--- src/rtl/ccc_apb_reconfig_master.sv ---
`default_nettype none
// ============================================================================
// Module      : ccc_apb_reconfig_master
// Description : APB initiator for the CCC dynamic-reconfiguration port, with
//               optional PLL reset pulse and LOCK re-acquisition per write.
// Revision    : 1.0 - initial release
// ============================================================================
module ccc_apb_reconfig_master #(
  parameter int unsigned ARST_CYCLES  = 16,
  parameter int unsigned LOCK_TIMEOUT = 65535,
  parameter int unsigned BUSY_TIMEOUT = 1023
) (
  input  logic       PCLK,
  input  logic       PRESET,
  input  logic       CMD_VALID,
  output logic       CMD_READY,
  input  logic       CMD_WRITE,
  input  logic       CMD_RELOCK,
  input  logic [5:0] CMD_ADDR,
  input  logic [7:0] CMD_WDATA,
  output logic       RSP_VALID,
  output logic [7:0] RSP_RDATA,
  output logic       RSP_ERR,
  output logic       PSEL,
  output logic       PENABLE,
  output logic       PWRITE,
  output logic [5:0] PADDR,
  output logic [7:0] PWDATA,
  input  logic [7:0] PRDATA,
  input  logic       BUSY,
  input  logic       LOCK,
  output logic       PLL_ARST_N,
  output logic       LOCK_OK
);

  localparam int unsigned c_CNT_MAX_A = (LOCK_TIMEOUT > BUSY_TIMEOUT) ? LOCK_TIMEOUT : BUSY_TIMEOUT;
  localparam int unsigned c_CNT_MAX   = (c_CNT_MAX_A > ARST_CYCLES) ? c_CNT_MAX_A : ARST_CYCLES;
  localparam int unsigned c_CNT_W     = $clog2(c_CNT_MAX + 1);

  localparam logic [c_CNT_W-1:0] c_BUSY_TO   = c_CNT_W'(BUSY_TIMEOUT);
  localparam logic [c_CNT_W-1:0] c_LOCK_TO   = c_CNT_W'(LOCK_TIMEOUT);
  localparam logic [c_CNT_W-1:0] c_ARST_LAST = c_CNT_W'(ARST_CYCLES - 1);
  localparam logic [c_CNT_W-1:0] c_CNT_ONE   = c_CNT_W'(1);

  localparam logic [2:0] c_IDLE      = 3'd0;
  localparam logic [2:0] c_WAIT_BUSY = 3'd1;
  localparam logic [2:0] c_SETUP     = 3'd2;
  localparam logic [2:0] c_ACCESS    = 3'd3;
  localparam logic [2:0] c_PLL_RST   = 3'd4;
  localparam logic [2:0] c_WAIT_LOCK = 3'd5;
  localparam logic [2:0] c_RSP       = 3'd6;

  logic [2:0]         state_q, state_d;
  logic [c_CNT_W-1:0] cnt_q;
  logic               write_q, relock_q, err_q;
  logic [5:0]         addr_q, paddr_q;
  logic [7:0]         wdata_q, pwdata_q, rdata_q;
  logic               sync1_q, sync2_q, lock_seen_q;

  logic w_accept, w_busy_to, w_lock_to, w_arst_done, w_lock_ok2;

  assign w_accept    = CMD_VALID && CMD_READY;
  assign w_busy_to   = (cnt_q >= c_BUSY_TO);
  assign w_lock_to   = (cnt_q >= c_LOCK_TO);
  assign w_arst_done = (cnt_q >= c_ARST_LAST);
  // lock_seen_q remembers LOCK_OK from the previous WAIT_LOCK cycle
  assign w_lock_ok2  = sync2_q && lock_seen_q;

  always_ff @(posedge PCLK) begin
    if (PRESET) state_q <= c_IDLE;
    else        state_q <= state_d;
  end

  always_comb begin
    state_d = state_q;
    case (state_q)
      c_IDLE:      if (w_accept) state_d = BUSY ? c_WAIT_BUSY : c_SETUP;
      c_WAIT_BUSY: begin
        if (!BUSY)          state_d = c_SETUP;
        else if (w_busy_to) state_d = c_RSP;
      end
      c_SETUP:     state_d = c_ACCESS;
      c_ACCESS:    state_d = relock_q ? c_PLL_RST : c_RSP;
      c_PLL_RST:   if (w_arst_done) state_d = c_WAIT_LOCK;
      c_WAIT_LOCK: if (w_lock_ok2 || w_lock_to) state_d = c_RSP;
      c_RSP:       state_d = c_IDLE;
      default:     state_d = c_IDLE;
    endcase
  end

  always_comb begin
    CMD_READY  = (state_q == c_IDLE) && !PRESET;
    PSEL       = (state_q == c_SETUP) || (state_q == c_ACCESS);
    PENABLE    = (state_q == c_ACCESS);
    PWRITE     = PSEL && write_q;
    PADDR      = paddr_q;
    PWDATA     = pwdata_q;
    PLL_ARST_N = (state_q != c_PLL_RST);
    RSP_VALID  = (state_q == c_RSP);
    RSP_RDATA  = RSP_VALID ? rdata_q : 8'h00;
    RSP_ERR    = RSP_VALID && err_q;
    LOCK_OK    = sync2_q;
  end

  always_ff @(posedge PCLK) begin
    if (PRESET) begin
      cnt_q       <= '0;
      write_q     <= 1'b0;
      relock_q    <= 1'b0;
      err_q       <= 1'b0;
      addr_q      <= 6'h00;
      paddr_q     <= 6'h00;
      wdata_q     <= 8'h00;
      pwdata_q    <= 8'h00;
      rdata_q     <= 8'h00;
      sync1_q     <= 1'b0;
      sync2_q     <= 1'b0;
      lock_seen_q <= 1'b0;
    end else begin
      cnt_q       <= (state_d != state_q) ? '0 : cnt_q + c_CNT_ONE;
      sync1_q     <= LOCK;
      sync2_q     <= sync1_q;
      lock_seen_q <= (state_q == c_WAIT_LOCK) && sync2_q;
      if (w_accept) begin
        write_q  <= CMD_WRITE;
        relock_q <= CMD_RELOCK && CMD_WRITE;
        addr_q   <= CMD_ADDR;
        wdata_q  <= CMD_WDATA;
        rdata_q  <= 8'h00;
        err_q    <= 1'b0;
      end
      // Direct IDLE->SETUP entry bypasses the command latch, loaded on the same edge
      if (state_d == c_SETUP) begin
        paddr_q  <= (state_q == c_IDLE) ? CMD_ADDR  : addr_q;
        pwdata_q <= (state_q == c_IDLE) ? CMD_WDATA : wdata_q;
      end
      if ((state_q == c_ACCESS) && !write_q) rdata_q <= PRDATA;
      if ((state_q == c_WAIT_BUSY) && BUSY && w_busy_to) err_q <= 1'b1;
      if ((state_q == c_WAIT_LOCK) && !w_lock_ok2 && w_lock_to) err_q <= 1'b1;
    end
  end

endmodule
`default_nettype wire
--- config.mk ---
export PLATFORM = ihp-sg13g2
export DESIGN_NAME = ccc_apb_reconfig_master
export DESIGN_NICKNAME = d
export VERILOG_FILES = /design/src/rtl/ccc_apb_reconfig_master.sv
export SDC_FILE = /design/constraint.sdc
export NUM_CORES = 1
export LEC_CHECK = 0
export BUFFER_PORTS_ARGS = -buffer_cell sg13g2_buf_2
export CAP_MARGIN = 20
export CORE_MARGIN = 20
export CORE_UTILIZATION = 52
export DETAILED_ROUTE_END_ITERATION = 12
export PLACE_DENSITY = 0.76
export SKIP_CTS_REPAIR_TIMING = 1
export SYNTH_ARGS = -nofsm -noshare
export SYNTH_HDL_FRONTEND = slang
export SYNTH_SLANG_ARGS = --single-unit
--- constraint.sdc ---
create_clock -name PCLK -period 1.5 [get_ports PCLK]
set_input_delay 0.375 -clock PCLK [delete_from_list [all_inputs] [get_ports PCLK]]
set_output_delay 0.375 -clock PCLK [all_outputs]
set_load 0.01 [all_outputs]
After elaboration in Yosys (flattened, before gate mapping)
Index checks and enable logic that the tools add are counted.
Widths: inputs -> output; s select.
- register bits: 61
- input port bits: 29
- output and inout bits: 30
- add/sub/neg operators: 1
- magnitude comparators: 3
- equal/unequal tests: 9
- mux-type cells: 16
- reductions and logical operators: 21
- operators with widths (cell ; count):
    $mux 8 ; 4
    $pmux 3 s6 ; 1
    $add 16x1->16 const B ; 1
    $ge 16x10->1 const B ; 1
    $ge 16x16->1 const B ; 1
    $ge 16x4->1 const B ; 1
    $mux 3 ; 5
    $logic_and 1x1->1 ; 12
    $eq 3x2->1 const B ; 3
    $eq 3x3->1 const B ; 3
    $mux 6 ; 1
    $mux 2 ; 2
    $eq 3x1->1 const B ; 1
    $logic_not 1->1 ; 3
    $logic_not 3->1 ; 1
    $mux 1 ; 3
    $ne 3x3->1 ; 1
    $ne 3x3->1 const B ; 1
    $reduce_bool 3->1 ; 1
    $logic_or 1x1->1 ; 2
    $reduce_bool 2->1 ; 1
    $reduce_or 2->1 ; 1

Longest topological paths before layout
Gate-level depths: netlist of run 1.
- depth in word-level cells: 7
- gate-level depth with buffers: 8

Worst setup path after synthesis of run 1
OpenSTA, ideal clock, no wires.
- path kind: in2reg
- from: input PRESET
- to: register cnt_q[6]
- setup time: 139 ps
- arrival: 1227 ps
- data required time: 1361 ps
- setup slack: 135 ps
- cell stages on the path: 8
- path buffers: 3
- cell sequence: buf_2 -> nor2b_1 -> a21o_1 -> a221oi_1 -> nand3_1 -> buf_4 -> buf_8 -> nor4_1
- word-level cells in the longest chain between the ends: 7
- ends and longest elaborated chain (item ; line ; RTL):
    start: declaration ; 14 ; input logic PRESET,
    $logic_not 1->1 ; 92 ; CMD_READY = (state_q == c_IDLE) && !PRESET;
    $logic_and 1x1->1 ; 92 ;
    $logic_and 1x1->1 ; 62 ; assign w_accept = CMD_VALID && CMD_READY;
    $mux 3 ; 77 ; c_IDLE: if (w_accept) state_d = BUSY ? c_WAIT_BUSY : c_SETUP;
    $pmux 3 s6 ; 76 ; case (state_q)
    $ne 3x3->1 ; 120 ; cnt_q <= (state_d != state_q) ? '0 : cnt_q + c_CNT_ONE;
    $reduce_or 2->1 (no line) * ; n/a ;
    end signal: assignment ; 120 ;
    end: declaration ; 54 ; logic [c_CNT_W-1:0] cnt_q;
Every way passes the cells marked *; elsewhere a longest branch is shown, timed or not.
A chain may end at the register's enable or synchronous reset.

Worst setup path in the final report of run 1
- from: register cnt_q[12]
- to: register cnt_q[9]
- word-level cells in the longest chain between the ends: 6
- ends and longest elaborated chain (item ; line):
    $ge 16x10->1 or $ge 16x16->1 (tied branches) ; 63, 64
    $mux 3 or $logic_or 1x1->1 (tied branches) ; 80, 85
    $mux 3, on equally long branches ; 79, 85
    $pmux 3 s6 * ; 76
    $ne 3x3->1 * ; 120
    $reduce_or 2->1 (no line) * ; n/a
Marks and branches as above.

==> results of run 1 <==
-- final cells by class --
cell class,instances,area [µm²]
clock inverter,3,16.3
clock buffer,17,392
timing repair buffer,102,969
multi-input combinational,247,2480
tie,61,443
fill,546,3340
sequential,61,2990
inverter,7,43.5
-- placed cells by master, fill, tap and decap left out, types with 2 or more instances in the layout --
cell and count:
mux2_1 14, or2_1 4, nor3_2 2, nor4_1 18, nor2_1 49, nand2b_1 17
buf_8 22, a21oi_1 8, inv_1 9, o21ai_1 16, buf_1 33, and2_1 13
and4_1 2, xnor2_1 8, dfrbpq_1 59, nand3_1 7, a221oi_1 3, and3_1 2
nand4_1 6, a22oi_1 10, nor3_1 20, tiehi 61, buf_4 4, buf_2 60
xor2_1 7, nor2b_1 6, nor4_2 4, nand2_1 28, dfrbpq_2 2
-- worst register-to-register path, stage by stage (launching register included) --
cell and delay (ns):
dfrbpq_1 0.23, nor4_2 0.20, nand4_1 0.18, a221oi_1 0.21
nand3_1 0.16, buf_4 0.13, nor4_1 0.14
-- metal layers --
metal   GRT usage, %  vias to the layer above
Metal1             -                     1479
Metal2          19.8                     1175
Metal3          11.2                       51
Metal4             0                        0
Metal5             0                        -
-- final timing paths --
check                  from        to  slack, ns  cells past startpoint
setup reg to reg  cnt_q[12]  cnt_q[9]       0.09                      6
setup / recovery  cnt_q[12]  cnt_q[9]       0.09                      6
hold / removal         LOCK   sync1_q       0.20                      2
hold reg to reg     sync1_q   LOCK_OK       0.26                      1
-- cell families (layout without fill, tap and decap cells) --
logic type             after synthesis  after routing  synth area share, %
flip-flops                          61             61                 52.0
XOR/XNOR                            15             15                 3.79
other                                1             61                0.126
multiplexers                        14             14                 4.42
AND/OR/NAND/NOR                    180            180                 28.3
AO/OA/AOI/OAI                       38             38                 6.66
buffers and inverters               28            129                 4.67
-- registers in the layout (all words and copies together) (netlist names), 3 cells and up --
name     count
PADDR        6
PWDATA       8
addr_q       6
cnt_q       16
rdata_q      8
state_q      3
wdata_q      8
-- per-stage QoR --
step | util [%] | hold slack, ns
floorplan | - | 0.246
global placement | 63.9 | 0.252
detailed placement | 63.9 | 0.255
CTS | 67.8 | 0.194
global route | 68.7 | 0.178
finish | 68.7 | 0.204
-- power groups by stage --
stage	logic, mW	clock network (mW)	registers (mW)
2_1_floorplan	0.246	0	2.36
3_3_place_gp	0.372	0	2.36
6_report	0.387	1.25	2.34
5_1_grt	0.430	1.35	2.35
3_5_place_dp	0.377	0	2.36
4_1_cts	0.379	1.28	2.34
==> results.md, run 1 <==
- Sequential fraction of the synthesis area: 52.0%
- CTS Sinks: 61
- Drt via density: 5.43
- Min Tclk post-route: 1.41 ns
- Normalized max-slew margin: 86.7%
- Core area: 0.0107 mm²
- Highest routing layer actually used: Metal4
- Most common cell in the synthesized netlist: dfrbpq_1
- Worst-Margin Slew: 0.332 ns
- Setup CP Type: reg -> reg
- Residual DRC count: 0
- Post-Syn Area: 0.00575 mm²
- Drt pass-1 iters: 4
- Clock slew at reported path FFs: 0.03 ns
- MaxCap Viol Count: 0
- Inst Count DP: 470
- Die extent in x: 145 µm
- Slowest stage cell on the critical path: dfrbpq_1
- Failing checks: max-fanout violations
- Site Rows: 27
- Vias: 2705
- Placement Cell Area: 0.00683 mm²
- Setup TNS: 0 ns
- First-pass GRT wire length: 17800 µm
- Final ANT Viol Nets: 0
- DRT Wirelength: 10900 µm
- CP cell instances: nor4_2 > nand4_1 > a221oi_1 > nand3_1 > buf_4 > nor4_1
- Finished Cell Area: 0.00734 mm²
- Setup Skew: 0.00283 ns
- N_taps: 0
- YS warnings: 1
- Num CTS Buffers: 17
- Layout area overhead: 27.7%
- Ant diodes: 0
- Post-route insts no fill: 498
- Psw: 680 µW
- CP Data Required Time: 1.68 ns
- Synthesized flop and latch total: 61
- Endpoints failing hold: 0
- Port bufs: 58
- Initial DRC count: 166
- Global route overflow: 0
- Largest net degree at the start of global routing: 17
- Die ar.: 0.0211 mm²
- Placer Congestion: 0.526
- Final setup violation count: 0
- Largest cells by area after synthesis: dfrbpq_1 52%, nor2_1 6.2%, mux2_1 4.4%, nand2_1 3.5%, nor4_1 3.4%
- Min-delay worst type: in -> reg
- Power share of the clock group: 31.5%
- Final slew viol count: 0
- Sequential power share: 58.8%
- Status: finished with violations
- Pre-CTS WS: 0.0599 ns
- WL Metal3: 4550 µm
- Clock root buffer: buf_4
- Avg Synthesized Cell Area: 17.1 µm²
- Sw frac: 17.1%
- DR WL/cell: 21.9 µm
- Post-synth cell types: 30
- Crit path launch type: flop
- Max clock buf depth: 2
- Leakage: 247 nW
- Delay-heaviest family, CP: simple AND/OR/NAND/NOR gates
- Synth top area share: 52.0%
- Syn Inst Count: 337
- Top_reg_cell synth: dfrbpq_1
- CTS tree: built
- Worst skew pair latency: 0.33 ns
- Buf+Inv Stages, Crit Path: 1
- Initial Util: 53.8%
- Total Power: 3.98 mW
- Final setup margin: 0.0917 ns
- Metal2 WL: 6150 µm
- Max-fanout violation count: 1
- Largest area contributor in the netlist: dfrbpq_1
- Layout Nets: 526
- Period Utilization, post-route: 93.9%
- Metal4 WL: 230 µm
- Worst vdd ir: 5180 µV
- Slowest cell delay on critical path: 0.23 ns
- Initial antenna violation count: 0
- Max Freq: 710 MHz
- Int Pwr: 3.30 mW
- Worst EP arrival: 1.58 ns
- Chip Height: 145 µm
- Post-DP HPWL: 8540 µm
- Combinational share of power: 9.7%
- # IOs: 59
- Vias in the first global route: 2956
- Power per cell area: 543 mW/mm²
- Crit Path Max Fanout: 7
- Gr usage total: 7.47%
- Share of layout cells above drive strength 1: 19.3%
- Commonest cells post-synth: 61 x dfrbpq_1, 49 x nor2_1, 28 x nand2_1
- Worst Setup End Kind: flop
- Total number of H-tree levels: 4
(Power assumes the default switching activity.)
==> run 2: changes to the inputs <==
Settings changed: GPL_TIMING_DRIVEN set to 0.
==> run 2 against run 1 <==
Net effect:
- the flow finishes with violations (max-fanout violations, negative setup slack)
- sequential power barely moved
- cell count rose by 3.6%
- flip-flop and latch count did not move
- cell area rose by 3.2%
- combinational power rose by 14%
- critical path type unchanged
- highest routed layer unchanged
==> results.md, run 2 (same netlist as run 1, synthesis figures left out) <==
- Crit path launch type: flop
- Placement Cell Area: 0.00683 mm²
- Worst r2r dst: cnt_q[2]
- Die ar.: 0.0211 mm²
- Crit Reg-Reg Startpoint: state_q[2]
- Largest net degree at the start of global routing: 17
- R2r setup slk: -0.04 ns
- Post-route insts no fill: 516
- Worst skew pair latency: 0.33 ns
- Final setup violation count: 2
- Max-fanout violation count: 1
- Share of layout cells above drive strength 1: 20.9%
- Total number of H-tree levels: 4
- Initial Util: 53.8%
- Initial DRC count: 178
- Max Freq: 650 MHz
- Drt via density: 5.69
- CTS tree: built
- N_taps: 0
- Hold path startpoint: LOCK
- Hold slack: 0.193 ns
- Hold-critical path endpoint: sync1_q
- Layout area overhead: 31.8%
- Ant diodes: 0
- Clock root buffer: buf_4
- Worst Setup End Kind: flop
- Worst-Margin Slew: 0.368 ns
- Clock slew at reported path FFs: 0.03 ns
- Placer Congestion: 0.521
- Min-delay worst type: in -> reg
- Most frequent cells in the layout: 61 x tiehi, 61 x buf_2, 54 x dfrbpq_1
- Worst EP arrival: 1.71 ns
- FF-to-FF path depth: 9
- MaxCap Viol Count: 0
- Min Tclk post-route: 1.54 ns
- Cell count of the worst hold path: 2
- First-pass GRT wire length: 18100 µm
- DRT Wirelength: 12100 µm
- Crit Path Max Fanout: 8
- Global route overflow: 0
- Core area: 0.0107 mm²
- Residual DRC count: 0
- DR WL/cell: 23.5 µm
- Failing checks: max-fanout violations, negative setup slack
- Power per cell area: 535 mW/mm²
- Final setup margin: -0.0392 ns
- Drt pass-1 iters: 4
- Worst vdd ir: 10400 µV
- Status: finished with violations
- Period Utilization, post-route: 103%
- Gr usage total: 7.72%
- Multi-input logic area: 0.00250 mm²
- CP Data Required Time: 1.67 ns
- Vias in the first global route: 2895
- Top reg by flops: cnt_q
- Max clock buf depth: 2
- Setup TNS: -0.0459 ns
- Filler cell count: 525
- Site Rows: 27
- CTS Sinks: 61
- Pre-CTS WS: -0.251 ns
- Seq. cell area: 0.00300 mm²
- Largest register FFs: 16
- Setup CP Type: reg -> reg
- RSZ-0062 raised after global routing: yes
- Num CTS Buffers: 17
- Setup Skew: 0.00265 ns
- Finished Cell Area: 0.00757 mm²
- Final Util: 70.9%
- Endpoints failing hold: 0
- Total Power: 4.05 mW
- Post-DP HPWL: 8800 µm
- Port bufs: 57
- Chip Height: 145 µm
- Inst Count DP: 472
- Layout Nets: 544
- Vias: 2934
- Final ANT Viol Nets: 0
- Normalized max-slew margin: 85.3%
- Final slew viol count: 0
- # IOs: 59
- Initial antenna violation count: 0
- Leakage: 238 nW
- Die extent in x: 145 µm
==> run 2: cell count changes in the layout (fill, tap and decap cells not counted), sizes merged <==
cell / before / now
buf: 119 / 137
==> run 2: per-layer routing <==
layer   vias to the layer above  wire (µm)  GRT usage [%]
Metal5                        -          0              0
Metal3                      104       4930           11.6
Metal1                     1512          -              -
Metal2                     1318       6640           20.3
Metal4                        0        552              0
==> run 2: report_power, final <==
part,internal [mW],switching (mW)
registers,2.31,0.0368
clock network,0.808,0.451
logic,0.218,0.223
==> run 2: critical path, cell delays in order, from the launching register on <==
cell,delay [ns]
dfrbpq_2,0.21
buf_16,0.08
nor2b_2,0.14
nand2_1,0.14
a221oi_1,0.20
nor3_2,0.11
buf_8,0.10
buf_8,0.07
buf_2,0.12
nor4_1,0.20
==> run 2: how the worst max path moves through the flow <==
| stage | startpoint | endpoint | slack, ns | depth (start not counted) |
|---|---|---|---|---|
| final | state_q[2] | cnt_q[2] | -0.04 | 9 |
| after global routing | state_q[2] | cnt_q[2] | -0.11 | 9 |
| after CTS | state_q[0] | CMD_READY | -0.61 | 7 |
| after detailed placement | state_q[0] | CMD_READY | -0.25 | 7 |
| after global placement | CMD_VALID | cnt_q[5] | -0.009 | 8 |
| after floorplan | PRESET | cnt_q[6] | 0.13 | 8 |
==> run 2: cell type report <==
type | count | share of cell area (%)
Sequential cell | 61 | 39.6
Multi-Input combinational cell | 247 | 33.0
Timing Repair Buffer | 103 | 13.2
Tie cell | 61 | 5.85
Clock buffer | 17 | 5.18
Buffer | 17 | 2.23
Inverter | 7 | 0.671
Clock inverter | 3 | 0.216
==> run 3: changes to the inputs <==
Settings changed: ABC_AREA set to 1, PLACE_DENSITY 0.76 to 0.77.
==> run 3 against run 2 <==
Net effect:
- the run still ends with max-fanout violations, negative setup slack unresolved
- register-to-register slack worse by 0.73 ns
- clock power about the same
- die area down 4.4%
- maximum frequency down 32%
==> results.md, run 3 <==
- Status: finished with violations
- Failing checks: max-fanout violations, negative setup slack
- Vias in the first global route: 2687
- Top reg by flops: cnt_q
- Post-Syn Area: 0.00540 mm²
- Core area: 0.00995 mm²
- Crit Path Max Fanout: 4
- Worst EP arrival: 2.47 ns
- Filler cell count: 433
- Synthesized flop and latch total: 61
- Largest register FFs: 16
- Leakage: 211 nW
- Max-fanout violation count: 1
- Final setup violation count: 20
- Global route overflow: 0
- Finished Cell Area: 0.00741 mm²
- Largest net degree at the start of global routing: 17
- Drt pass-1 iters: 5
- Share of layout cells above drive strength 1: 24.9%
- MaxCap Viol Count: 0
- Post-synth cell types: 26
- Most frequent cells in the layout: 61 x tiehi, 60 x buf_2, 58 x dfrbpq_1, 58 x buf_1, 41 x a21oi_1
- Worst skew pair latency: 0.34 ns
- Worst Setup End Kind: flop
- YS warnings: 1
- Drt via density: 5.45
- DR WL/cell: 22.9 µm
- Die extent in x: 142 µm
- N_taps: 0
- Normalized max-slew margin: 88.2%
- CP cell instances: nand2_2 > nor3_2 > nand4_1 > nor3_2 > nand4_1 > buf_2 > buf_1 > buf_1 > buf_1 > buf_1 > buf_1 > buf_1 > buf_1 > buf_1 > buf_1 > buf_1 > buf_1 > o21ai_1 > nand2b_1 > nor3_2
- Metal2 Resource Use GR: 20.7%
- Initial antenna violation count: 0
- Top_reg_cell synth: dfrbpq_1
- Endpoints failing hold: 0
- Pre-CTS WS: -0.997 ns
- Gr usage total: 7.67%
- Syn Inst Count: 329
- Setup CP Type: reg -> reg
- GR peak layer: Metal2
- Commonest cells post-synth: 61 x dfrbpq_1, 41 x a21oi_1, 34 x inv_1
- Layout Nets: 550
- Ant diodes: 0
- Most common cell after layout, fill and taps aside: tiehi
- Total Power: 4.09 mW
- Residual DRC count: 0
- CP Data Required Time: 1.70 ns
- Metal4 WL: 726 µm
- Crit path launch type: flop
- Initial Util: 54.2%
- Total number of H-tree levels: 4
- Hold slack: 0.183 ns
- Buf+Inv Stages, Crit Path: 12
- Final slew viol count: 0
- Delay-heaviest family, CP: simple AND/OR/NAND/NOR gates
- # IOs: 59
- CTS tree: built
- Min-delay worst type: in -> reg
- Initial DRC count: 182
- Num CTS Buffers: 17
- Cell mode on critical path: buf_1
- Min Tclk post-route: 2.27 ns
- Metal2 WL: 6470 µm
- RSZ-0062 raised after global routing: yes
- Period Utilization, post-route: 152%
- Chip Height: 142 µm
- Worst vdd ir: 5290 µV
- Layout area overhead: 37.2%
- Most common cell in the synthesized netlist: dfrbpq_1
- Site Rows: 26
- Clock slew at reported path FFs: 0.03 ns
- Vias: 2844
- Die ar.: 0.0201 mm²
- Worst-Margin Slew: 0.296 ns
- Synth top area share: 55.3%
- Max Freq: 440 MHz
- Setup Skew: 0.00832 ns
- Metal4 usage: 0.0707%
- Final setup margin: -0.773 ns
- CTS Sinks: 61
- First-pass GRT wire length: 16800 µm
- Avg Synthesized Cell Area: 16.4 µm²
- Post-DP HPWL: 8210 µm
- Slowest cell delay on critical path: 0.29 ns
- Port bufs: 57
- Final ANT Viol Nets: 0
- Placement Cell Area: 0.00649 mm²
- Largest cells by area after synthesis: dfrbpq_1 55%, a21oi_1 6.9%, o21ai_1 5.4%, nor2_1 4.2%, nor3_2 3.9%
- Largest area contributor in the netlist: dfrbpq_1
- Max clock buf depth: 2
- Placer Congestion: 0.527
- Power per cell area: 552 mW/mm²
- Clock root buffer: buf_4
- Slowest stage cell on the critical path: nand4_1
- Sequential fraction of the synthesis area: 55.3%
- DRT Wirelength: 11900 µm
- Global-route Metal3 utilization: 11.1%
- WL Metal3: 4750 µm
-- run 3: worst reg2reg max path: stages, from the launching register on --
cell and delay, ns:
dfrbpq_2 0.20, nand2_2 0.07, nor3_2 0.13, nand4_1 0.29, nor3_2 0.17, nand4_1 0.14
buf_2 0.12, buf_1 0.07, buf_1 0.06, buf_1 0.08, buf_1 0.07, buf_1 0.06
buf_1 0.06, buf_1 0.06, buf_1 0.07, buf_1 0.07, buf_1 0.07, buf_1 0.07
o21ai_1 0.08, nand2b_1 0.10, nor3_2 0.09
-- run 3: path summary, 6_finish.rpt --
| check | cells past startpoint | slack, ns | to | from |
|---|---|---|---|---|
| setup / recovery | 20 | -0.77 | cnt_q[13] | cnt_q[0] |
| hold / removal | 2 | 0.18 | state_q[1] | PRESET |
| setup reg to reg | 20 | -0.77 | cnt_q[13] | cnt_q[0] |
| hold reg to reg | 1 | 0.26 | LOCK_OK | sync1_q |
-- run 3: cell type report --
class	instances	area (µm²)	area share (%)
Inverter	35	198	2.67
Clock inverter	3	16.3	0.220
Clock buffer	17	392	5.29
Timing Repair Buffer	113	1050	14.1
Multi-Input combinational cell	215	2110	28.5
Tie cell	61	443	5.98
Buffer	17	209	2.82
Sequential cell	61	2990	40.4
-- run 3: cell families after synthesis --
kind of cell,after synthesis,synth area share [%]
AOI/OAI and AO/OA,82,14.1
xor gates and xnor gates,8,2.15
buffers and inverters,52,6.99
DFF,61,55.3
other,1,0.134
and+or+nand+nor,125,21.3
-- run 3: per-stage QoR --
stage / utilization, % / TNS, ns / cells
floorplan: - / -5.50 / 389
global placement: 63.9 / -15.68 / 446
detailed placement: 65.2 / -23.63 / 464
CTS: 69.3 / -21.83 / 484
global route: 74.4 / -15.94 / 522
finish: 74.4 / -12.04 / 522
-- run 3: routing by layer --
metal / part of all wire (%) / up-vias
Metal1: - / 1479
Metal3: 40 / 114
Metal4: 6.1 / 0
Metal5: 0 / -
Metal2: 54 / 1251
-- run 3: power by group --
group / switching (mW) / internal, mW
clock network: 0.477 / 0.809
logic: 0.257 / 0.196
registers: 0.0351 / 2.32
total: 0.769 / 3.32
